Note: the PDK is modified. The flow below ran on ASAP7 with modified .lib files, in which the cells' delays, pin capacitances and power were randomly rescaled. The results are therefore not those of the original ASAP7. The other PDK files (.lef, .gds, wire RC) are unchanged.

### config.mk
export PLATFORM = asap7
export DESIGN_NAME = augmented_text_splitter
export DESIGN_NICKNAME = d
export VERILOG_FILES = /design/src/rtl/rag_aug_pkg.sv /design/src/rtl/augmented_text_splitter_sep_detector.sv /design/src/rtl/augmented_text_splitter.sv
export SDC_FILE = /design/constraint.sdc
export NUM_CORES = 1
export LEC_CHECK = 0
export BC_NLDM_LIB_FILES = /design/modified/asap7sc7p5t_AO_RVT_FF_nldm_211120.lib /design/modified/asap7sc7p5t_INVBUF_RVT_FF_nldm_220122.lib /design/modified/asap7sc7p5t_OA_RVT_FF_nldm_211120.lib /design/modified/asap7sc7p5t_SIMPLE_RVT_FF_nldm_211120.lib /design/modified/asap7sc7p5t_SEQ_RVT_FF_nldm_220123.lib
export BUFFER_PORTS_ARGS = -buffer_cell BUFx2_ASAP7_75t_R
export CORE_ASPECT_RATIO = 0.9
export CORE_MARGIN = 0.75
export CORE_UTILIZATION = 65
export CORNER = BC
export DETAILED_ROUTE_END_ITERATION = 12
export GPL_TIMING_DRIVEN = 0
export PLACE_DENSITY = 0.95
export SYNTH_ARGS = -nofsm -noshare
export SYNTH_HDL_FRONTEND = slang
export SYNTH_SLANG_ARGS = --single-unit
### constraint.sdc
# times in ps, capacitances in fF
create_clock -name clk -period 300 [get_ports clk]
set_input_delay 15 -clock clk [delete_from_list [all_inputs] [get_ports clk]]
set_output_delay 15 -clock clk [all_outputs]
set_load 2 [all_outputs]
### src/rtl/rag_aug_pkg.sv
`timescale 1ns/1ps
// Shared definitions for the augmented-context writer/reader pair.
package rag_aug_pkg;

  localparam logic [7:0] SEP_BYTE = 8'h0A;
  localparam int         SEP_LEN  = 2;

  typedef enum logic [2:0] {
    ST_IDLE,
    ST_RUN,
    ST_HOLD,
    ST_FLUSH,
    ST_CLOSE,
    ST_DONE
  } split_state_t;

  typedef enum logic [1:0] {
    CLS_DATA,
    CLS_SEP,
    CLS_FLUSH_NL_THEN_DATA,
    CLS_PEND
  } byte_cls_t;

  // Width of a segment id able to hold 0..top_k (query plus top_k documents).
  function automatic int seg_id_width(input int top_k);
    return (top_k < 1) ? 1 : $clog2(top_k + 1);
  endfunction

endpackage

### src/rtl/augmented_text_splitter_sep_detector.sv
`timescale 1ns/1ps
// Pending-newline tracker: classifies each accepted byte against the
// two-byte separator.
module sep_detector
  import rag_aug_pkg::*;
(
  input  logic       clk,
  input  logic       rst_n,
  input  logic       clear,
  input  logic       accept,
  input  logic       last,
  input  logic [7:0] data,
  output byte_cls_t  cls
);

  logic pending;
  logic is_sep;

  assign is_sep = (data == SEP_BYTE);

  // Classification of the byte currently offered, given the pending newline.
  always_comb begin
    cls = CLS_DATA;
    if (is_sep) cls = pending ? CLS_SEP : CLS_PEND;
    else if (pending) cls = CLS_FLUSH_NL_THEN_DATA;
  end

  // A lone newline on the final byte is flushed as payload, so nothing stays pending.
  always_ff @(posedge clk or negedge rst_n) begin
    if (!rst_n) pending <= 1'b0;
    else if (clear) pending <= 1'b0;
    else if (accept) pending <= (cls == CLS_PEND) && !last;
  end

endmodule

### src/rtl/augmented_text_splitter.sv
`timescale 1ns/1ps
// Splits an augmented context stream (query "\n\n" doc0 "\n\n" ...) into
// tagged payload bytes plus one descriptor per segment.
//
// state | meaning
// IDLE  | waiting for start
// RUN   | accepting input bytes
// HOLD  | lone '\n' was loaded, held byte goes out next
// FLUSH | trailing lone '\n' at end of stream goes out
// CLOSE | descriptor presented once out is empty, wait desc_ready
// DONE  | wait for out to drain, pulse done
module augmented_text_splitter
  import rag_aug_pkg::*;
#(
  parameter  int MAX_SEQUENCE_LEN = 512,
  parameter  int TOP_K            = 5,
  localparam int IDW              = seg_id_width(TOP_K),
  localparam int CW               = $clog2(TOP_K + 2)
) (
  input  logic           clk,
  input  logic           rst_n,
  input  logic           start,
  output logic           done,
  input  logic           in_valid,
  output logic           in_ready,
  input  logic [7:0]     in_data,
  input  logic           in_last,
  output logic           out_valid,
  input  logic           out_ready,
  output logic [7:0]     out_data,
  output logic [IDW-1:0] out_seg_id,
  output logic           desc_valid,
  input  logic           desc_ready,
  output logic [IDW-1:0] desc_seg_id,
  output logic [31:0]    desc_start,
  output logic [31:0]    desc_len,
  output logic [CW-1:0]  seg_count,
  output logic           err_too_many_segs,
  output logic           err_seg_overflow
);

  split_state_t   state, state_d;
  byte_cls_t      cls;
  logic           accept, slot_free, room, arm;
  logic           emit, hold_ld, last_set, drop_set, sep_seen;
  logic           desc_ld, close_done, done_d;
  logic [7:0]     emit_byte, hold_byte;
  logic           last_r;
  logic [31:0]    byte_cnt, seg_len, seg_start, nxt_start;
  logic [IDW-1:0] seg_id;

  assign slot_free = !out_valid || out_ready;
  assign in_ready  = (state == ST_RUN) && slot_free && !desc_valid;
  assign accept    = in_valid && in_ready;
  assign room      = seg_len < 32'(MAX_SEQUENCE_LEN);
  assign arm       = (state == ST_IDLE) && start;

  sep_detector u_sep (
    .clk    (clk),
    .rst_n  (rst_n),
    .clear  (arm),
    .accept (accept),
    .last   (in_last),
    .data   (in_data),
    .cls    (cls)
  );

  // State register.
  always_ff @(posedge clk or negedge rst_n) begin
    if (!rst_n) state <= ST_IDLE;
    else        state <= state_d;
  end

  // Next state and per-cycle datapath strobes. Once too many segments are
  // seen (err_too_many_segs), the rest of the stream is swallowed.
  always_comb begin
    state_d    = state;
    emit       = 1'b0;
    emit_byte  = in_data;
    hold_ld    = 1'b0;
    last_set   = 1'b0;
    drop_set   = 1'b0;
    sep_seen   = 1'b0;
    desc_ld    = 1'b0;
    close_done = 1'b0;
    done_d     = 1'b0;
    case (state)
      ST_IDLE: if (start) state_d = ST_RUN;
      ST_RUN: begin
        if (accept) begin
          if (err_too_many_segs) begin
            if (in_last) state_d = ST_DONE;
          end else begin
            case (cls)
              CLS_DATA: begin
                emit = 1'b1;
                if (in_last) begin
                  last_set = 1'b1;
                  state_d  = ST_CLOSE;
                end
              end
              CLS_PEND: begin
                if (in_last) begin
                  last_set = 1'b1;
                  state_d  = ST_FLUSH;
                end
              end
              CLS_SEP: begin
                sep_seen = 1'b1;
                state_d  = ST_CLOSE;
                if (in_last) last_set = 1'b1;
                else if (seg_id == IDW'(TOP_K)) drop_set = 1'b1;
              end
              default: begin
                emit      = 1'b1;
                emit_byte = SEP_BYTE;
                hold_ld   = 1'b1;
                state_d   = ST_HOLD;
                if (in_last) last_set = 1'b1;
              end
            endcase
          end
        end
      end
      ST_HOLD: begin
        if (slot_free) begin
          emit      = 1'b1;
          emit_byte = hold_byte;
          state_d   = last_r ? ST_CLOSE : ST_RUN;
        end
      end
      ST_FLUSH: begin
        if (slot_free) begin
          emit      = 1'b1;
          emit_byte = SEP_BYTE;
          state_d   = ST_CLOSE;
        end
      end
      ST_CLOSE: begin
        if (!desc_valid && !out_valid) begin
          desc_ld = 1'b1;
        end else if (desc_valid && desc_ready) begin
          close_done = 1'b1;
          state_d    = last_r ? ST_DONE : ST_RUN;
        end
      end
      ST_DONE: begin
        if (!out_valid && !desc_valid) begin
          done_d  = 1'b1;
          state_d = ST_IDLE;
        end
      end
      default: state_d = ST_IDLE;
    endcase
  end

  // Output registers, segment bookkeeping and sticky error flags.
  always_ff @(posedge clk or negedge rst_n) begin
    if (!rst_n) begin
      done              <= 1'b0;
      out_valid         <= 1'b0;
      out_data          <= '0;
      out_seg_id        <= '0;
      desc_valid        <= 1'b0;
      desc_seg_id       <= '0;
      desc_start        <= '0;
      desc_len          <= '0;
      seg_count         <= '0;
      err_too_many_segs <= 1'b0;
      err_seg_overflow  <= 1'b0;
      hold_byte         <= '0;
      last_r            <= 1'b0;
      byte_cnt          <= '0;
      seg_len           <= '0;
      seg_start         <= '0;
      nxt_start         <= '0;
      seg_id            <= '0;
    end else begin
      done <= done_d;
      if (out_ready) out_valid <= 1'b0;
      if (emit) begin
        if (room) begin
          out_valid  <= 1'b1;
          out_data   <= emit_byte;
          out_seg_id <= seg_id;
          seg_len    <= seg_len + 32'd1;
        end else begin
          err_seg_overflow <= 1'b1;
        end
      end
      if (accept)   byte_cnt  <= byte_cnt + 32'd1;
      if (hold_ld)  hold_byte <= in_data;
      if (last_set) last_r    <= 1'b1;
      if (drop_set) err_too_many_segs <= 1'b1;
      // byte_cnt is the offset of the separator's second byte here.
      if (sep_seen) nxt_start <= byte_cnt + 32'(SEP_LEN) - 32'd1;
      if (desc_ld) begin
        desc_valid  <= 1'b1;
        desc_seg_id <= seg_id;
        desc_start  <= seg_start;
        desc_len    <= seg_len;
      end
      if (close_done) begin
        desc_valid <= 1'b0;
        seg_count  <= seg_count + CW'(1);
        seg_len    <= '0;
        seg_start  <= nxt_start;
        if (!err_too_many_segs) seg_id <= seg_id + IDW'(1);
      end
      if (arm) begin
        seg_count         <= '0;
        err_too_many_segs <= 1'b0;
        err_seg_overflow  <= 1'b0;
        last_r            <= 1'b0;
        byte_cnt          <= '0;
        seg_len           <= '0;
        seg_start         <= '0;
        nxt_start         <= '0;
        seg_id            <= '0;
      end
    end
  end

endmodule

### asap7_excerpts/config.mk
# Some lines of asap7/config.mk
# A value set with ?= is a default, which the design's own settings replace.
export DONT_USE_CELLS          = *x1p*_ASAP7* *xp*_ASAP7*
export DONT_USE_CELLS          += SDF* ICG*
export MIN_ROUTING_LAYER       ?= M2
export MIN_CLK_ROUTING_LAYER   ?= M4
export MAX_ROUTING_LAYER       ?= M7
### asap7_excerpts/tech.lef
# Some lines of asap7/lef/asap7_tech_1x_201209.lef
LAYER M2
  TYPE ROUTING ;
  DIRECTION HORIZONTAL ;
  WIDTH 0.018 ;
  PITCH 0.045 0.036 ;
END M2
LAYER M3
  TYPE ROUTING ;
  DIRECTION VERTICAL ;
  PITCH 0.036 ;
  WIDTH 0.018 ;
END M3
LAYER M4
  TYPE ROUTING ;
  DIRECTION HORIZONTAL ;
  PITCH 0.048 ;
  WIDTH 0.024 ;
END M4
LAYER M5
  TYPE ROUTING ;
  DIRECTION VERTICAL ;
  PITCH 0.048 ;
  WIDTH 0.024 ;
END M5
LAYER M6
  TYPE ROUTING ;
  DIRECTION HORIZONTAL ;
  PITCH 0.064 ;
  WIDTH 0.032 ;
END M6
LAYER M7
  TYPE ROUTING ;
  DIRECTION VERTICAL ;
  PITCH 0.064 ;
  WIDTH 0.032 ;
  TYPE ROUTING ;
  DIRECTION VERTICAL ;
END M7
# Some lines of asap7/lef/asap7sc7p5t_28_R_1x_220121a.lef
SITE asap7sc7p5t
  CLASS CORE ;
  SIZE 0.054 BY 0.270 ;
END asap7sc7p5t
### asap7_excerpts/setRC.tcl
# Some lines of asap7/setRC.tcl
# Resistance in kohm and capacitance in fF, per um of wire. Final timing uses extracted values instead.
set_layer_rc -layer M2 -resistance 4.62311E-02 -capacitance 1.84542E-01
set_layer_rc -layer M3 -resistance 3.63251E-02 -capacitance 1.53955E-01
set_layer_rc -layer M4 -resistance 2.03083E-02 -capacitance 1.89434E-01
set_layer_rc -layer M5 -resistance 1.93005E-02 -capacitance 1.71593E-01
set_layer_rc -layer M6 -resistance 1.18619E-02 -capacitance 1.76146E-01
set_layer_rc -layer M7 -resistance 1.25311E-02 -capacitance 1.47030E-01
set_wire_rc -signal -resistance 3.23151E-02 -capacitance 1.73323E-01
set_wire_rc -clock -resistance 5.13971E-02 -capacitance 1.44549E-01
### asap7_excerpts/modified/cells.lib
/* Modified .lib (not the original ASAP7 values) */
/* Excerpt of the modified library that the flow read. It holds, for a selection of cell families,
   the type with the most total area after synthesis of the first run. It also covers part of the
   worst setup path after synthesis of the first run. Delay tables are given for some arcs of that
   path, cut to the rows and columns near its slews and loads. Where several tables fit an arc's
   edges, the slowest sets its delay; tables that set no delay on this path are left out. Further
   tables are examples, with their first few index points only. All files have the units and
   conditions of the first. Everything else is left out. */
/* /design/modified/asap7sc7p5t_AO_RVT_FF_nldm_211120.lib (modified) */
library (asap7sc7p5t_AO_RVT_FF_nldm_211120) {
  delay_model : table_lookup;
  capacitive_load_unit (1,ff);
  leakage_power_unit : "1pW";
  time_unit : "1ps";
  voltage_unit : "1V";
  nom_voltage : 0.77;
  lu_table_template (delay_template_7x7_x1) {
    variable_1 : input_net_transition;
    variable_2 : total_output_net_capacitance;
  }
  cell (AO21x1_ASAP7_75t_R) {
    area : 0.08748;
    leakage_power () {
      value : 135.325;
    }
    pin (Y) {
      direction : output;
      function : "(A1 * A2) + (B)";
    }
    pin (A1) {
      direction : input;
      capacitance : 0.78121;
      rise_capacitance : 0.78121;
      fall_capacitance : 0.770612;
    }
    pin (A2) {
      direction : input;
      capacitance : 0.799058;
      rise_capacitance : 0.799058;
      fall_capacitance : 0.798841;
    }
    pin (B) {
      direction : input;
      capacitance : 0.799423;
      rise_capacitance : 0.789791;
      fall_capacitance : 0.799423;
    }
  }
  cell (AO21x2_ASAP7_75t_R) {
    area : 0.10206;
    pin (Y) {
      direction : output;
      function : "(A1 * A2) + (B)";
      timing () {
        related_pin : "A1";
        timing_sense : positive_unate;
        timing_type : combinational;
        cell_fall (delay_template_7x7_x1) {
          index_1 ("10, 20");
          index_2 ("1.44, 2.88, 5.76");
          values ( \
            "14.7167, 16.6563, 19.876", \
            "17.2008, 19.1069, 22.3135" \
          );
        }
      }
    }
    pin (A1) {
      direction : input;
      capacitance : 0.78074;
      rise_capacitance : 0.78074;
      fall_capacitance : 0.772263;
    }
    pin (A2) {
      direction : input;
      capacitance : 0.800803;
      rise_capacitance : 0.800707;
      fall_capacitance : 0.800803;
    }
    pin (B) {
      direction : input;
      capacitance : 0.801122;
      rise_capacitance : 0.792056;
      fall_capacitance : 0.801122;
    }
  }
}
/* /design/modified/asap7sc7p5t_INVBUF_RVT_FF_nldm_220122.lib (modified) */
library (asap7sc7p5t_INVBUF_RVT_FF_nldm_211120) {
  lu_table_template (delay_template_7x7_x1) {
    variable_1 : input_net_transition;
    variable_2 : total_output_net_capacitance;
  }
  cell (BUFx2_ASAP7_75t_R) {
    area : 0.0729;
    leakage_power () {
      value : 149.603;
    }
    pin (Y) {
      direction : output;
      function : "A";
    }
    pin (A) {
      direction : input;
      capacitance : 0.727073;
      rise_capacitance : 0.727073;
      fall_capacitance : 0.72665;
    }
  }
  cell (BUFx3_ASAP7_75t_R) {
    area : 0.08748;
    pin (Y) {
      direction : output;
      function : "A";
      timing () {
        related_pin : "A";
        timing_sense : positive_unate;
        timing_type : combinational;
        cell_fall (delay_template_7x7_x1) {
          index_1 ("5, 10");
          index_2 ("2.88, 5.76, 11.52, 23.04");
          values ( \
            "9.9257, 11.8815, 15.3359, 21.8707", \
            "11.0886, 13.0395, 16.4952, 23.0399" \
          );
        }
      }
    }
    pin (A) {
      direction : input;
      capacitance : 0.873826;
      rise_capacitance : 0.873641;
      fall_capacitance : 0.873826;
    }
  }
  cell (INVx1_ASAP7_75t_R) {
    area : 0.04374;
    leakage_power () {
      value : 60.6661;
    }
    pin (Y) {
      direction : output;
      function : "!A";
      timing () {
        related_pin : "A";
        timing_sense : negative_unate;
        timing_type : combinational;
        cell_rise (delay_template_7x7_x1) {
          index_1 ("5, 10");
          index_2 ("0.72, 1.44, 2.88");
          values ( \
            "5.3025, 7.31871, 11.2668", \
            "6.81146, 9.03558, 12.9658" \
          );
        }
      }
    }
    pin (A) {
      direction : input;
      capacitance : 0.676879;
      rise_capacitance : 0.676841;
      fall_capacitance : 0.676879;
    }
  }
}
/* /design/modified/asap7sc7p5t_OA_RVT_FF_nldm_211120.lib (modified) */
library (asap7sc7p5t_OA_RVT_FF_nldm_211120) {
  lu_table_template (delay_template_7x7_x1) {
    variable_1 : input_net_transition;
    variable_2 : total_output_net_capacitance;
  }
  power_lut_template (power_template_7x7_x1) {
    variable_1 : input_transition_time;
    variable_2 : total_output_net_capacitance;
  }
  cell (OA211x2_ASAP7_75t_R) {
    area : 0.11664;
    pin (Y) {
      direction : output;
      function : "(A1 * B * C) + (A2 * B * C)";
      timing () {
        related_pin : "C";
        timing_sense : positive_unate;
        timing_type : combinational;
        when : "(A1 * A2 * B)";
        cell_fall (delay_template_7x7_x1) {
          index_1 ("20, 40, 80");
          index_2 ("1.44, 2.88, 5.76");
          values ( \
            "30.0342, 32.7815, 37.1168", \
            "36.7032, 39.4524, 43.7753", \
            "48.0387, 50.9637, 55.4711" \
          );
        }
      }
    }
    pin (A1) {
      direction : input;
      capacitance : 0.676458;
      rise_capacitance : 0.670799;
      fall_capacitance : 0.676458;
    }
    pin (A2) {
      direction : input;
      capacitance : 0.713024;
      rise_capacitance : 0.712584;
      fall_capacitance : 0.713024;
    }
    pin (B) {
      direction : input;
      capacitance : 0.546271;
      rise_capacitance : 0.546271;
      fall_capacitance : 0.537864;
    }
    pin (C) {
      direction : input;
      capacitance : 0.559076;
      rise_capacitance : 0.559076;
      fall_capacitance : 0.548928;
    }
  }
  cell (OA21x2_ASAP7_75t_R) {
    area : 0.10206;
    leakage_power () {
      value : 222.579;
    }
    pin (Y) {
      direction : output;
      function : "(A1 * B) + (A2 * B)";
      internal_power () {
        related_pin : "B";
        when : "(!A1 * A2)";
        rise_power (power_template_7x7_x1) {
          index_1 ("5, 10");
          index_2 ("1.44, 2.88");
          values ( \
            "0.163614, 0.171186", \
            "0.159168, 0.166237" \
          );
        }
      }
    }
    pin (A1) {
      direction : input;
      capacitance : 0.772946;
      rise_capacitance : 0.76265;
      fall_capacitance : 0.772946;
    }
    pin (A2) {
      direction : input;
      capacitance : 0.810612;
      rise_capacitance : 0.810612;
      fall_capacitance : 0.810526;
    }
    pin (B) {
      direction : input;
      capacitance : 0.795401;
      rise_capacitance : 0.795401;
      fall_capacitance : 0.786565;
    }
  }
  cell (OA31x2_ASAP7_75t_R) {
    area : 0.2187;
    pin (Y) {
      direction : output;
      function : "(A1 * B1) + (A2 * B1) + (A3 * B1)";
      timing () {
        related_pin : "A1";
        timing_sense : positive_unate;
        timing_type : combinational;
        cell_rise (delay_template_7x7_x1) {
          index_1 ("5, 10, 20, 40");
          index_2 ("1.44, 2.88");
          values ( \
            "19.788, 22.4114", \
            "21.033, 23.6657", \
            "23.8147, 26.4347", \
            "29.0076, 31.5656" \
          );
        }
      }
    }
    pin (A1) {
      direction : input;
      capacitance : 1.22107;
      rise_capacitance : 1.19841;
      fall_capacitance : 1.22107;
    }
    pin (A2) {
      direction : input;
      capacitance : 1.22646;
      rise_capacitance : 1.20657;
      fall_capacitance : 1.22646;
    }
    pin (A3) {
      direction : input;
      capacitance : 1.44836;
      rise_capacitance : 1.44836;
      fall_capacitance : 1.44637;
    }
    pin (B1) {
      direction : input;
      capacitance : 0.695205;
      rise_capacitance : 0.695205;
      fall_capacitance : 0.6858;
    }
  }
}
/* /design/modified/asap7sc7p5t_SIMPLE_RVT_FF_nldm_211120.lib (modified) */
library (asap7sc7p5t_SIMPLE_RVT_FF_nldm_250407) {
  lu_table_template (delay_template_7x7) {
    variable_1 : input_net_transition;
    variable_2 : total_output_net_capacitance;
  }
  power_lut_template (power_template_7x7) {
    variable_1 : input_transition_time;
    variable_2 : total_output_net_capacitance;
  }
  cell (AND3x1_ASAP7_75t_R) {
    area : 0.08748;
    cell_leakage_power : 106.396;
    leakage_power () {
      value : 106.396;
    }
    pin (Y) {
      direction : output;
      function : "(A * B * C)";
    }
    pin (A) {
      direction : input;
      capacitance : 0.79052;
      rise_capacitance : 0.789431;
      fall_capacitance : 0.79052;
    }
    pin (B) {
      direction : input;
      capacitance : 0.741061;
      rise_capacitance : 0.741061;
      fall_capacitance : 0.727544;
    }
    pin (C) {
      direction : input;
      capacitance : 0.780955;
      rise_capacitance : 0.780955;
      fall_capacitance : 0.766508;
    }
  }
  cell (AND4x1_ASAP7_75t_R) {
    area : 0.10206;
    pin (Y) {
      direction : output;
      function : "(A * B * C * D)";
      timing () {
        related_pin : "D";
        timing_sense : positive_unate;
        timing_type : combinational;
        cell_fall (delay_template_7x7) {
          index_1 ("10, 20, 40");
          index_2 ("0.72, 1.44, 2.88");
          values ( \
            "9.28098, 10.6357, 13.0791", \
            "11.3564, 12.7227, 15.1611", \
            "14.298, 15.7209, 18.2125" \
          );
        }
      }
    }
    pin (A) {
      direction : input;
      capacitance : 0.795684;
      rise_capacitance : 0.794229;
      fall_capacitance : 0.795684;
    }
    pin (B) {
      direction : input;
      capacitance : 0.742769;
      rise_capacitance : 0.742769;
      fall_capacitance : 0.730012;
    }
    pin (C) {
      direction : input;
      capacitance : 0.740654;
      rise_capacitance : 0.740654;
      fall_capacitance : 0.726765;
    }
    pin (D) {
      direction : input;
      capacitance : 0.762368;
      rise_capacitance : 0.762368;
      fall_capacitance : 0.747596;
    }
  }
  cell (NAND2x1_ASAP7_75t_R) {
    area : 0.08748;
    cell_leakage_power : 100.041;
    leakage_power () {
      value : 100.041;
    }
    pin (Y) {
      direction : output;
      function : "(!A) + (!B)";
      internal_power () {
        related_pin : "B";
        rise_power (power_template_7x7) {
          index_1 ("5, 10, 20");
          index_2 ("0.72, 1.44");
          values ( \
            "0.186474, 0.203877", \
            "0.170076, 0.185174", \
            "0.164278, 0.17331" \
          );
        }
      }
    }
    pin (A) {
      direction : input;
      capacitance : 1.17609;
      rise_capacitance : 1.17609;
      fall_capacitance : 1.13939;
    }
    pin (B) {
      direction : input;
      capacitance : 1.1778;
      rise_capacitance : 1.17604;
      fall_capacitance : 1.1778;
    }
  }
  cell (NAND2x2_ASAP7_75t_R) {
    area : 0.1458;
    pin (Y) {
      direction : output;
      function : "(!A) + (!B)";
      timing () {
        related_pin : "A";
        timing_sense : negative_unate;
        timing_type : combinational;
        cell_rise (delay_template_7x7) {
          index_1 ("10, 20, 40");
          index_2 ("2.88, 5.76");
          values ( \
            "10.582, 14.2475", \
            "13.6291, 17.4532", \
            "18.137, 23.1238" \
          );
        }
      }
    }
    pin (A) {
      direction : input;
      capacitance : 2.28801;
      rise_capacitance : 2.28801;
      fall_capacitance : 2.21945;
    }
    pin (B) {
      direction : input;
      capacitance : 2.42172;
      rise_capacitance : 2.41757;
      fall_capacitance : 2.42172;
    }
  }
  cell (NOR2x1_ASAP7_75t_R) {
    area : 0.08748;
    cell_leakage_power : 116.976;
    leakage_power () {
      value : 116.976;
    }
    pin (Y) {
      direction : output;
      function : "(!A * !B)";
      timing () {
        related_pin : "A";
        timing_sense : negative_unate;
        timing_type : combinational;
        cell_rise (delay_template_7x7) {
          index_1 ("5, 10");
          index_2 ("0.72, 1.44");
          values ( \
            "7.41358, 9.47765", \
            "8.74522, 10.8752" \
          );
        }
      }
    }
    pin (A) {
      direction : input;
      capacitance : 1.04586;
      rise_capacitance : 1.01064;
      fall_capacitance : 1.04586;
    }
    pin (B) {
      direction : input;
      capacitance : 1.06002;
      rise_capacitance : 1.06002;
      fall_capacitance : 1.05814;
    }
  }
  cell (OR3x1_ASAP7_75t_R) {
    area : 0.08748;
    cell_leakage_power : 107.026;
    leakage_power () {
      value : 107.026;
    }
    pin (Y) {
      direction : output;
      function : "(A) + (B) + (C)";
      timing () {
        related_pin : "A";
        timing_sense : positive_unate;
        timing_type : combinational;
        cell_rise (delay_template_7x7) {
          index_1 ("5, 10");
          index_2 ("0.72, 1.44");
          values ( \
            "7.08973, 8.56693", \
            "8.08846, 9.56753" \
          );
        }
      }
    }
    pin (A) {
      direction : input;
      capacitance : 0.601399;
      rise_capacitance : 0.601399;
      fall_capacitance : 0.60027;
    }
    pin (B) {
      direction : input;
      capacitance : 0.564132;
      rise_capacitance : 0.553343;
      fall_capacitance : 0.564132;
    }
    pin (C) {
      direction : input;
      capacitance : 0.594567;
      rise_capacitance : 0.58251;
      fall_capacitance : 0.594567;
    }
  }
  cell (TIEHIx1_ASAP7_75t_R) {
    area : 0.04374;
    cell_leakage_power : 1.17619;
    leakage_power () {
      value : 1.17619;
    }
    pin (H) {
      direction : output;
      function : "1";
    }
  }
  cell (XNOR2x2_ASAP7_75t_R) {
    area : 0.16038;
    cell_leakage_power : 307.186;
    leakage_power () {
      value : 307.186;
    }
    pin (Y) {
      direction : output;
      function : "(A * B) + (!A * !B)";
      timing () {
        related_pin : "A";
        timing_sense : non_unate;
        timing_type : combinational;
        cell_rise (delay_template_7x7) {
          index_1 ("5, 10");
          index_2 ("1.44, 2.88");
          values ( \
            "11.6118, 12.8815", \
            "12.2588, 13.5316" \
          );
        }
      }
    }
    pin (A) {
      direction : input;
      capacitance : 1.26622;
      rise_capacitance : 1.25872;
      fall_capacitance : 1.26622;
    }
    pin (B) {
      direction : input;
      capacitance : 1.18678;
      rise_capacitance : 1.18678;
      fall_capacitance : 1.07431;
    }
  }
}
/* /design/modified/asap7sc7p5t_SEQ_RVT_FF_nldm_220123.lib (modified) */
library (asap7sc7p5t_SEQ_RVT_FF_nldm_220123) {
  lu_table_template (delay_template_7x7) {
    variable_1 : input_net_transition;
    variable_2 : total_output_net_capacitance;
  }
  power_lut_template (passive_power_template_7x1) {
    variable_1 : input_transition_time;
  }
  cell (DFFASRHQNx1_ASAP7_75t_R) {
    area : 0.37908;
    leakage_power () {
      value : 310.794;
    }
    pin (QN) {
      direction : output;
      function : "IQN";
      timing () {
        related_pin : "CLK";
        timing_sense : non_unate;
        timing_type : rising_edge;
        cell_fall (delay_template_7x7) {
          index_1 ("5, 10");
          index_2 ("2.88, 5.76, 11.52");
          values ( \
            "45.8215, 55.2621, 70.4872", \
            "47.3286, 56.7664, 71.9909" \
          );
        }
      }
    }
    pin (CLK) {
      direction : input;
      capacitance : 0.689318;
      rise_capacitance : 0.689318;
      fall_capacitance : 0.689052;
      internal_power () {
        when : "(!D * !RESETN * !SETN * !QN)";
        rise_power (passive_power_template_7x1) {
          index_1 ("5, 10, 20");
          values ( \
            "0.24084, 0.237355, 0.23398" \
          );
        }
      }
    }
    pin (D) {
      direction : input;
      capacitance : 0.854098;
      rise_capacitance : 0.854098;
      fall_capacitance : 0.8501;
    }
    pin (RESETN) {
      direction : input;
      capacitance : 1.09999;
      rise_capacitance : 1.09999;
      fall_capacitance : 1.09642;
    }
    pin (SETN) {
      direction : input;
      capacitance : 1.59531;
      rise_capacitance : 1.59209;
      fall_capacitance : 1.59531;
    }
    ff (IQN,IQNN) {
      clear : "!SETN";
      clocked_on : "CLK";
      next_state : "!D";
      preset : "!RESETN";
    }
  }
}
The following results are with the modified .lib, not the original.
**Use of the excerpt's cells after synthesis of the first run**

Cells by type:

| cell type | count | total area (um^2) |
|---|---|---|
| DFFASRHQNx1 | 230 | 87.188 |
| NAND2x1 | 119 | 10.410 |
| OA21x2 | 83 | 8.471 |
| INVx1 | 150 | 6.561 |
| OA211x2 | 48 | 5.599 |
| AO21x1 | 53 | 4.636 |
| NOR2x1 | 46 | 4.024 |
| BUFx2 | 52 | 3.791 |
| OR3x1 | 40 | 3.499 |
| AND3x1 | 31 | 2.712 |
| OA31x2 | 8 | 1.750 |
| AND4x1 | 15 | 1.531 |
| XNOR2x2 | 9 | 1.443 |
| BUFx3 | 9 | 0.787 |
| NAND2x2 | 1 | 0.146 |
| AO21x2 | 1 | 0.102 |
| TIEHIx1 | 1 | 0.044 |
| other types (21) | 171 | 19.406 |
| total | 1067 | 162.100 |

**Slew, load and delay along the worst setup path after synthesis of the first run**

Ideal clock, no wire load.

- Kind: register -> register
- Launch clock arrival: 0.0 ps

Arc by arc:

| cell type | timing arc | transitions | slew at the input (ps) | fanout | output load (fF) | arc delay (ps) | output arrival (ps) |
|---|---|---|---|---|---|---|---|
| DFFASRHQNx1 | CLK to QN | rise to fall | 0.0 | 7 | 5.13 | 51.7 | 51.7 |
| OA211x2 | C to Y | fall to fall | 36.7 | 4 | 4.16 | 40.3 | 92.0 |
| AND4x1 | D to Y | fall to fall | 17.0 | 1 | 0.87 | 11.0 | 103.0 |
| BUFx3 | A to Y | fall to fall | 4.9 | 9 | 8.79 | 13.7 | 116.7 |
| AO21x2 | A1 to Y | fall to fall | 12.7 | 3 | 3.82 | 18.4 | 135.1 |
| NAND2x2 | A to Y | fall to rise | 10.9 | 5 | 5.42 | 14.1 | 149.1 |
| BUFx6f | A to Y | rise to rise | 21.7 | 10 | 10.49 | 14.2 | 163.3 |
| OA31x2 | A1 to Y | rise to rise | 10.2 | 1 | 0.85 | 20.0 | 183.3 |

- Arrival: 183.3 ps
- Data required time: 285.5 ps
- Slack: 102.2 ps

The following results are with the modified .lib, not the original.
==> impl_metrics.ini, run 1 <==
[run]
drv_cap = 0

[worst_setup_path]
cp_data_required_time_ps = 339
cp.arrival_ps = 261
critPathKind = reg2reg
crit_slowest_cell = DFFASRHQNx1
worstSetupStartpointType = flip-flop
reg2reg_depth = 7
rrSetupSlack_ps = 78
cp_cell_sequence = OA211x2 > AND4x1 > BUFx3 > AO21x2 > NAND2x2 > BUFx6f > OA31x2
slowest_delay_ps = 58
crit_path_end_kind = flip-flop
timing.rr.end = out_data[5]$_DFFE_PN0P_
cp_max_fo = 10
rr_startpoint = desc_valid$_DFFE_PN0P_

[routing]
first_pass_iters = 4
wl_um = 3403
via_count = 11710
drt_iter0_markers = 303
wl_per_cell_um = 2.135
drc = 0
drtAntennaViolNets = 0
viasPerCell = 7.346

[worst_hold_path]
min_path_type = in2reg
hold_end = err_too_many_segs$_DFFE_PN0P_
min_from = in_last
worstHoldPathCells = 6

[synthesis]
netlist.area_leader.share_pct = 53.79
synthArstFlopShare_pct = 100.0
yosys.area.top_type = DFFASRHQNx1
synth_area_leaders = DFFASRHQNx1 (54%), NAND2x1 (6.4%), OA21x2 (5.2%)
seq_area_frac_synth_pct = 53.79
synth-compound-area-share_pct = 17.81
ys_ff_latch = 230
synth_xor_area_share_pct = 1.484
yosys.area_share.simple_pct = 19.55
synth.distinct_cells = 38
synthFlopType = DFFASRHQNx1
synth_comb_area_leader = simple AND/OR/NAND/NOR gates
yosys.area_share.adder_pct = 0
synth_warnings = 1
syn_inst = 1067
syn_avg_cell_area_um2 = 0.1519
mappedNetlistArea_um2 = 162.1

[floorplanning]
io_pins = 102
die_w_um = 18.15
fp.dieArea_um2 = 299.1
num_rows = 55
fp.dieH_um = 16.48
core_region_area_um2 = 247.0
initial_core_util_pct = 65.63

[sta]
setup_ws_ps = 78.02
whs_ps = 3.319
finalSetupViolCount = 0
hold_violations = 0
period_minus_slack_ps = 222.0
tns_ps = 0
skew_ps = 6.153
min_period_over_period_pct = 73.99
tightest_slew_ps = 170.9
rsz0062_at_grt = false
fmax_ghz = 4.505
maxSlewViolCount = 0
slew_headroom_pct = 46.60

[final_layout]
layout_common_cells = DFFASRHQNx1 (230), TIEHIx1 (230), BUFx2 (198)
drive_gt1_share_pct = 30.73
fin_nets = 1488
fin_cells = 1594
area_growth_pct = 18.74
n_antenna_cell = 0

[clock_network]
clk_latency_ps = 56
clk_pin_slew_ps = 10
clockRootBuffer = BUFx4
clock_path_buffers = 3
cts_setup_buffers = 0
cts_buffers = 25
htree_levels = 1
cts_tree = done
cts.sinks = 230

[grt]
grt_use_total_pct = 13.78
grt_pass1_vias = 10430
grt_max_degree = 83
grt_pass1_wl_um = 5314
grt_overflow = 0

[placement]
dp.cells = 1509
dp_hpwl_um = 2398
pre_cts_ws_ps = 89.04
gp_congestion = 0.5977
io_buffer_count = 101

[power]
leakagePower_uw = 0.1552
ir_drop_v = 0.01441
power_density_nw_per_um2 = 19110

[run_status]
status = finished, final reports clean
==> flip-flops by register name, indices dropped and copies added (netlist names), 3 cells and up <==
register     cells
byte_cnt        32
desc_len        32
desc_start      32
nxt_start       32
seg_len         32
seg_start       32
hold_byte        8
out_data         8
desc_seg_id      3
out_seg_id       3
seg_count        3
seg_id           3
state            3
==> Yosys cell counts, types with 2 or more instances <==
library cell  number
DFFASRHQNx1      230
INVx1            150
NAND2x1          119
OA21x2            83
AO21x1            53
BUFx2             52
OA211x2           48
NOR2x1            46
OR3x1             40
AND3x1            31
OAI21x1           28
OR2x2             27
AND2x2            21
OR4x1             20
AO32x1            18
AND4x1            15
AOI21x1           10
BUFx3              9
XNOR2x2            9
OA31x2             8
OR5x1              8
AND5x1             7
NOR3x1             6
XOR2x2             6
AO221x1            4
BUFx6f             4
AO22x1             2
AO31x2             2
NAND3x1            2
==> per-stage QoR <==
| stage | util, % | power (µW) | cell area, µm² |
|---|---|---|---|
| final | 77.93 | 3678 | 192.5 |
| after global routing | 77.93 | 3800 | 192.5 |
| after CTS | 77.93 | 3658 | 192.5 |
| after detailed placement | 74.33 | 2915 | 183.6 |
| after global placement | 73.97 | 2875 | 182.7 |
| after floorplan | - | 2525 | 172.1 |
==> cells by family (layout without fill, tap and decap cells) <==
family,count (synthesis),count (layout)
AO/OA/AOI/OAI,260,260
other,1,230
buffers and inverters,217,405
XOR/XNOR,15,15
flip-flops,230,230
AND/OR/NAND/NOR,344,344
==> worst max-delay path, delay by kind of cell (launching register included) <==
family	cells	cell delay (ps)
buf+inv	2	29
simple gates	2	28
flops	1	58
compound gates	3	85
==> final cells by class <==
cell class	instances	area, µm²
timing repair buffer	150	11.80
clock inverter	10	0.5395
inverter	151	6.619
tie	230	10.06
sequential	230	87.19
multi-input combinational	619	62.97
buffer	66	5.278
clock buffer	28	4.826
fill	912	54.50
tap	110	3.208
==> routing by layer <==
layer	vias to the layer above	GRT usage, %	wire (µm)
M1	4138	-	-
M2	6263	33.33	977
M3	1187	29.55	1754
M4	122	2.666	583
M5	0	2.189	88
M6	0	0	0
M7	-	0	0
==> where the power goes <==
group	internal, µW	switching, µW	leakage, µW
Clock	249	490	0.00775
Combinational	626	1060	0.107
Sequential	1030	225	0.0408
==> how the worst max path moves through the flow <==
stage	startpoint	endpoint	slack, ps
floorplan	desc_valid$_DFFE_PN0P_	out_data[2]$_DFFE_PN0P_	102
global placement	rst_n	byte_cnt[18]$_DFFE_PN0P_	6
detailed placement	desc_valid$_DFFE_PN0P_	out_data[4]$_DFFE_PN0P_	89
CTS	desc_valid$_DFFE_PN0P_	out_data[4]$_DFFE_PN0P_	86
global route	desc_valid$_DFFE_PN0P_	out_data[5]$_DFFE_PN0P_	76
finish	desc_valid$_DFFE_PN0P_	out_data[5]$_DFFE_PN0P_	78
==> what timing repair did <==
action	4_1_cts	5_1_grt
setup endpoints to repair	0	0
hold endpoints to repair	101	0
hold buffers	47	0
No activity file was read; power rests on OpenSTA's default activity.
==> inputs of run 2 (changes only) <==
CORE_UTILIZATION = 54   (was 65)
PLACE_DENSITY = 0.87   (was 0.95)
clock period = 200 ps   (was 300 ps; I/O delays follow)
The following results are with the modified .lib, not the original.
==> run 2 against run 1 <==
Die area grew 19%. Cell area grew 2.7%. Worst setup slack lost 75 ps. Utilization shrank 11 points. First-iteration DRC count grew 35%. Largest cell class unchanged. Non-clock buffer count grew 47. Clock power grew 58%.
==> impl_metrics.ini, run 2 (synthesized netlist as in run 1, its figures left out) <==
[run_status]
status = finished, final reports clean

[worst_setup_path]
worst-path-stages = 7
cp_top_family = buffers and inverters
reg2reg_depth = 7
cp_max_fo = 10
rrSetupSlack_ps = 3
crit_path_end_kind = flip-flop
critical_path_buf_inv_count = 3
cp.arrival_ps = 236
critPathLaunch = state[0]$_DFFE_PN0P_
cp_cell_sequence = NAND2x1 > NOR2x1 > AND3x1 > BUFx2 > BUFx3 > BUFx2 > OA21x2
rr_startpoint = state[0]$_DFFE_PN0P_
crit_slowest_cell = DFFASRHQNx1
timing.rr.end = desc_len[16]$_DFFE_PN0P_
worstSetupStartpointType = flip-flop
slowest_delay_ps = 49
critPathCapture = desc_len[16]$_DFFE_PN0P_
cp_data_required_time_ps = 239
crit_top_cell = BUFx2
critPathKind = reg2reg

[floorplanning]
die_w_um = 19.76
fp.dieArea_um2 = 354.5
num_rows = 60
initial_core_util_pct = 54.82
io_pins = 102
fp.dieH_um = 17.94
core_region_area_um2 = 295.7

[clock_network]
cts_buffers = 25
clk_pin_slew_ps = 11
clock_path_buffers = 3
htree_levels = 1
cts.sinks = 230
clk_latency_ps = 55
clockRootBuffer = BUFx4
cts_tree = done

[grt]
grt_pass1_vias = 10390
grt_pass1_wl_um = 5320
grt_overflow = 0
grt_use_total_pct = 11.43
grt_max_degree = 67

[routing]
drc = 0
drt_iter0_markers = 409
wl_um = 3400
wl_per_cell_um = 2.051
m4_length_um = 498
drtAntennaViolNets = 0
via_count = 11850
viasPerCell = 7.148
drt-m2-wl_um = 1079
routed-wl-m3_um = 1713
first_pass_iters = 4

[final_layout]
layout_common_cells = DFFASRHQNx1 (230), TIEHIx1 (230), BUFx2 (207)
fillers = 1291
multi_input_area_um2 = 62.97
n_antenna_cell = 0
fin_nets = 1535
final-seq-area_um2 = 87.19
area_growth_pct = 21.97
fin_cells = 1658
drive_gt1_share_pct = 33.09

[sta]
finalSetupViolCount = 0
maxSlewViolCount = 0
hold_violations = 0
period_minus_slack_ps = 196.7
skew_ps = 5.330
whs_ps = 3.894
tightest_slew_ps = 174.9
min_period_over_period_pct = 98.33
slew_headroom_pct = 45.34
fmax_ghz = 5.085
rsz0062_at_grt = false

[run]
drv_cap = 0

[worst_hold_path]
min_from = out_ready
min_path_type = in2reg

[placement]
dp.cells = 1520
dp_hpwl_um = 2389
gp_congestion = 0.6067
io_buffer_count = 101

[power]
fin_total_pwr_uw = 5603
power_density_nw_per_um2 = 28340
ir_drop_v = 0.01176
leakagePower_uw = 0.1660
-- run 2: per-layer routing --
layer  up-vias  global-route usage [%]  share of wire (%)
M4         125                   2.272                 15
M3        1042                   23.53                 50
M6           0                       0              0.029
M7           -                       0                  0
M5           4                   2.451                3.1
M1        4239                       -                  -
M2        6442                   28.12                 32
-- run 2: how the worst min path moves through the flow --
stage | endpoint | slack [ps] | cells after the start
2_1_floorplan | byte_cnt[0]$_DFFE_PN0P_ | -7 | 0
3_3_place_gp | hold_byte[1]$_DFFE_PN0P_ | 22 | 2
3_5_place_dp | byte_cnt[28]$_DFFE_PN0P_ | 18 | 1
4_1_cts | out_valid$_DFF_PN0_ | 0.7 | 7
5_1_grt | out_valid$_DFF_PN0_ | 2 | 7
6_report | out_valid$_DFF_PN0_ | 4 | 7
-- run 2: tightest hold or removal path: cells and delay by family --
kind	cells	cell delay [ps]
buf+inv	5	44
simple gates	2	16
-- run 2: area by class of cell --
class | instances | share of cell area (%)
sequential | 230 | 44.10
timing repair buffer | 197 | 8.082
clock inverter | 12 | 0.3171
tap | 120 | 1.770
inverter | 151 | 3.363
buffer | 66 | 2.699
clock buffer | 33 | 2.736
multi-input combinational | 619 | 31.85
tie | 230 | 5.088
-- run 2: stage by stage --
stage	cell area, µm²	setup WS, ps	util [%]	TNS (ps)
2_1_floorplan	172.1	2.200	-	0
3_3_place_gp	183.0	-95.91	61.88	-17558
3_5_place_dp	184.3	-10.40	62.34	-90.45
4_1_cts	195.2	1.809	66.02	0
5_1_grt	197.7	0.6539	66.87	0
6_report	197.7	3.341	66.87	0
-- run 2: what timing repair did --
action / CTS / global route
pin swaps: 0 / 3
resized for setup: 0 / 6
setup endpoints to repair: 46 / 69
setup buffers: 7 / 27
hold buffers: 58 / 1
hold endpoints to repair: 92 / 1
cloned: 0 / 0
-- run 2: report_power, final --
part	switching [µW]	internal (µW)	total, µW
Clock	761	409	1170
Combinational	1620	967	2590
Sequential	300	1540	1840
==> inputs of run 3 (changes only) <==
RECOVER_POWER = 100   (was not set)
The following results are with the modified .lib, not the original.
==> run 3 against run 2 <==
The flow now finishes with violations (negative setup slack). Clock-buffer cell count did not move. Global-route usage did not move. Register-to-register slack barely moved. Combinational power barely moved. First-iteration DRC count fell by 0.49%. Critical path depth rose by 2. Non-clock buffer count did not move. Hold slack got worse by 0.31 ps. Sequential share of layout area rose by 0.12 points. Critical path type is now in2async. Largest cell class unchanged.
==> impl_metrics.ini, run 3 (synthesized netlist as in run 1, its figures left out) <==
[sta]
slew_headroom_pct = 17.31
hold_violations = 0
tightest_slew_ps = 264.6
period_minus_slack_ps = 206.0
maxSlewViolCount = 0
skew_ps = 5.370
whs_ps = 3.580
finalSetupViolCount = 30
setup_ws_ps = -5.963
min_period_over_period_pct = 103.0
rsz0062_at_grt = false
fmax_ghz = 4.855

[grt]
grt_overflow = 0
grt_pass1_wl_um = 5320
grt_max_degree = 67
grt_use_total_pct = 11.43
grt_pass1_vias = 10390

[worst_setup_path]
rrSetupSlack_ps = 3
crit_path_end_kind = asynchronous set/reset pin
worstSetupStartpointType = input port
rr_startpoint = byte_cnt[5]$_DFFE_PN0P_
crit_top_cell = BUFx2
reg2reg_depth = 7
timing.rr.end = byte_cnt[25]$_DFFE_PN0P_
slowest_delay_ps = 57
crit_slowest_cell = BUFx2
cp.arrival_ps = 277
cp_cell_sequence = BUFx2 > BUFx2 > BUFx2 > BUFx2 > BUFx4 > BUFx2 > BUFx2 > BUFx24 > BUFx24
critPathLaunch = rst_n
cp_data_required_time_ps = 271
critPathKind = in2async
critPathCapture = desc_len[17]$_DFFE_PN0P_
cp_max_fo = 66

[placement]
dp_hpwl_um = 2389
io_buffer_count = 101
post_dp_cell_area_um2 = 184.3
gp_congestion = 0.6067
pre_cts_ws_ps = -10.40

[routing]
viasPerCell = 7.175
drc = 0
drtAntennaViolNets = 0
via_count = 11900
wl_um = 3408
first_pass_iters = 4
wl_per_cell_um = 2.055
routed-wl-m3_um = 1718
m4_length_um = 507
drt-m2-wl_um = 1074
drt_iter0_markers = 407

[clock_network]
clk_pin_slew_ps = 11
htree_levels = 1
clockRootBuffer = BUFx4
cts_tree = done
clk_latency_ps = 55
clock_path_buffers = 3
cts_buffers = 25
cts.sinks = 230

[floorplanning]
fp.dieH_um = 17.94
fp.dieArea_um2 = 354.5
core_region_area_um2 = 295.7
initial_core_util_pct = 54.82
io_pins = 102
num_rows = 60
die_w_um = 19.76

[final_layout]
n_antenna_cell = 0
drive_gt1_share_pct = 33.03
fin_nets = 1535
area_growth_pct = 21.63
layout_common_cells = DFFASRHQNx1 (230), TIEHIx1 (230), BUFx2 (218)
final_area_um2 = 197.2

[power]
leakagePower_uw = 0.1647
ir_drop_v = 0.01171
power_density_nw_per_um2 = 28380

[run_status]
violations = negative setup slack
status = complete, but fails checks

[run]
drv_cap = 0

[worst_hold_path]
min_path_type = in2reg
run 3: stage by stage:
step	std cells	util, %	power [µW]	setup TNS, ps
after global routing	1658	66.68	5796	0
after detailed placement	1520	62.34	4365	-90.45
after CTS	1630	66.02	5571	0
after global placement	1517	61.88	4324	-17558
final	1658	66.68	5595	-102.6
after floorplan	1296	-	3787	0
run 3: area by class of cell:
cell class / count / area (µm²)
fillers: 1301 / 98.52
multi-input cells: 619 / 62.96
well taps: 120 / 3.499
flip-flops and latches: 230 / 87.19
repair buffers: 197 / 15.54
inverters: 151 / 6.648
plain buffers: 66 / 5.234
tie cells: 230 / 10.06
clock inverters: 12 / 0.6269
clock buffers: 33 / 5.409
run 3: worst min path at each step:
stage / startpoint / end / slack (ps) / cells after the start
floorplan: rst_n / byte_cnt[0]$_DFFE_PN0P_ / -7 / 0
global placement: in_data[1] / hold_byte[1]$_DFFE_PN0P_ / 22 / 2
detailed placement: rst_n / byte_cnt[28]$_DFFE_PN0P_ / 18 / 1
CTS: out_ready / out_valid$_DFF_PN0_ / 0.7 / 7
global route: out_ready / out_valid$_DFF_PN0_ / 2 / 7
finish: out_ready / out_valid$_DFF_PN0_ / 4 / 7
run 3: layer usage:
metal | part of all wire [%] | GRT usage (%)
M7 | 0 | 0
M6 | 0.088 | 0
M3 | 50 | 23.53
M4 | 15 | 2.272
M2 | 32 | 28.12
M5 | 3.1 | 2.451
run 3: power breakdown:
group	leakage, µW	switching, µW	internal (µW)
combinational	0.115	1620	959
clock	0.00856	761	409
sequential	0.0408	300	1550
run 3: timing repair:
action | CTS | global route
cloned | 0 | 0
endpoints found under the hold margin | 92 | 1
hold buffers | 58 | 1
setup buffers | 7 | 27
setup endpoints to repair | 46 | 69
pin swaps | 0 | 3
resized for setup | 0 | 6
run 3: worst max-delay path: cells and delay by family:
| family | cells | cell delay (ps) |
|---|---|---|
| buf+inv | 9 | 167 |
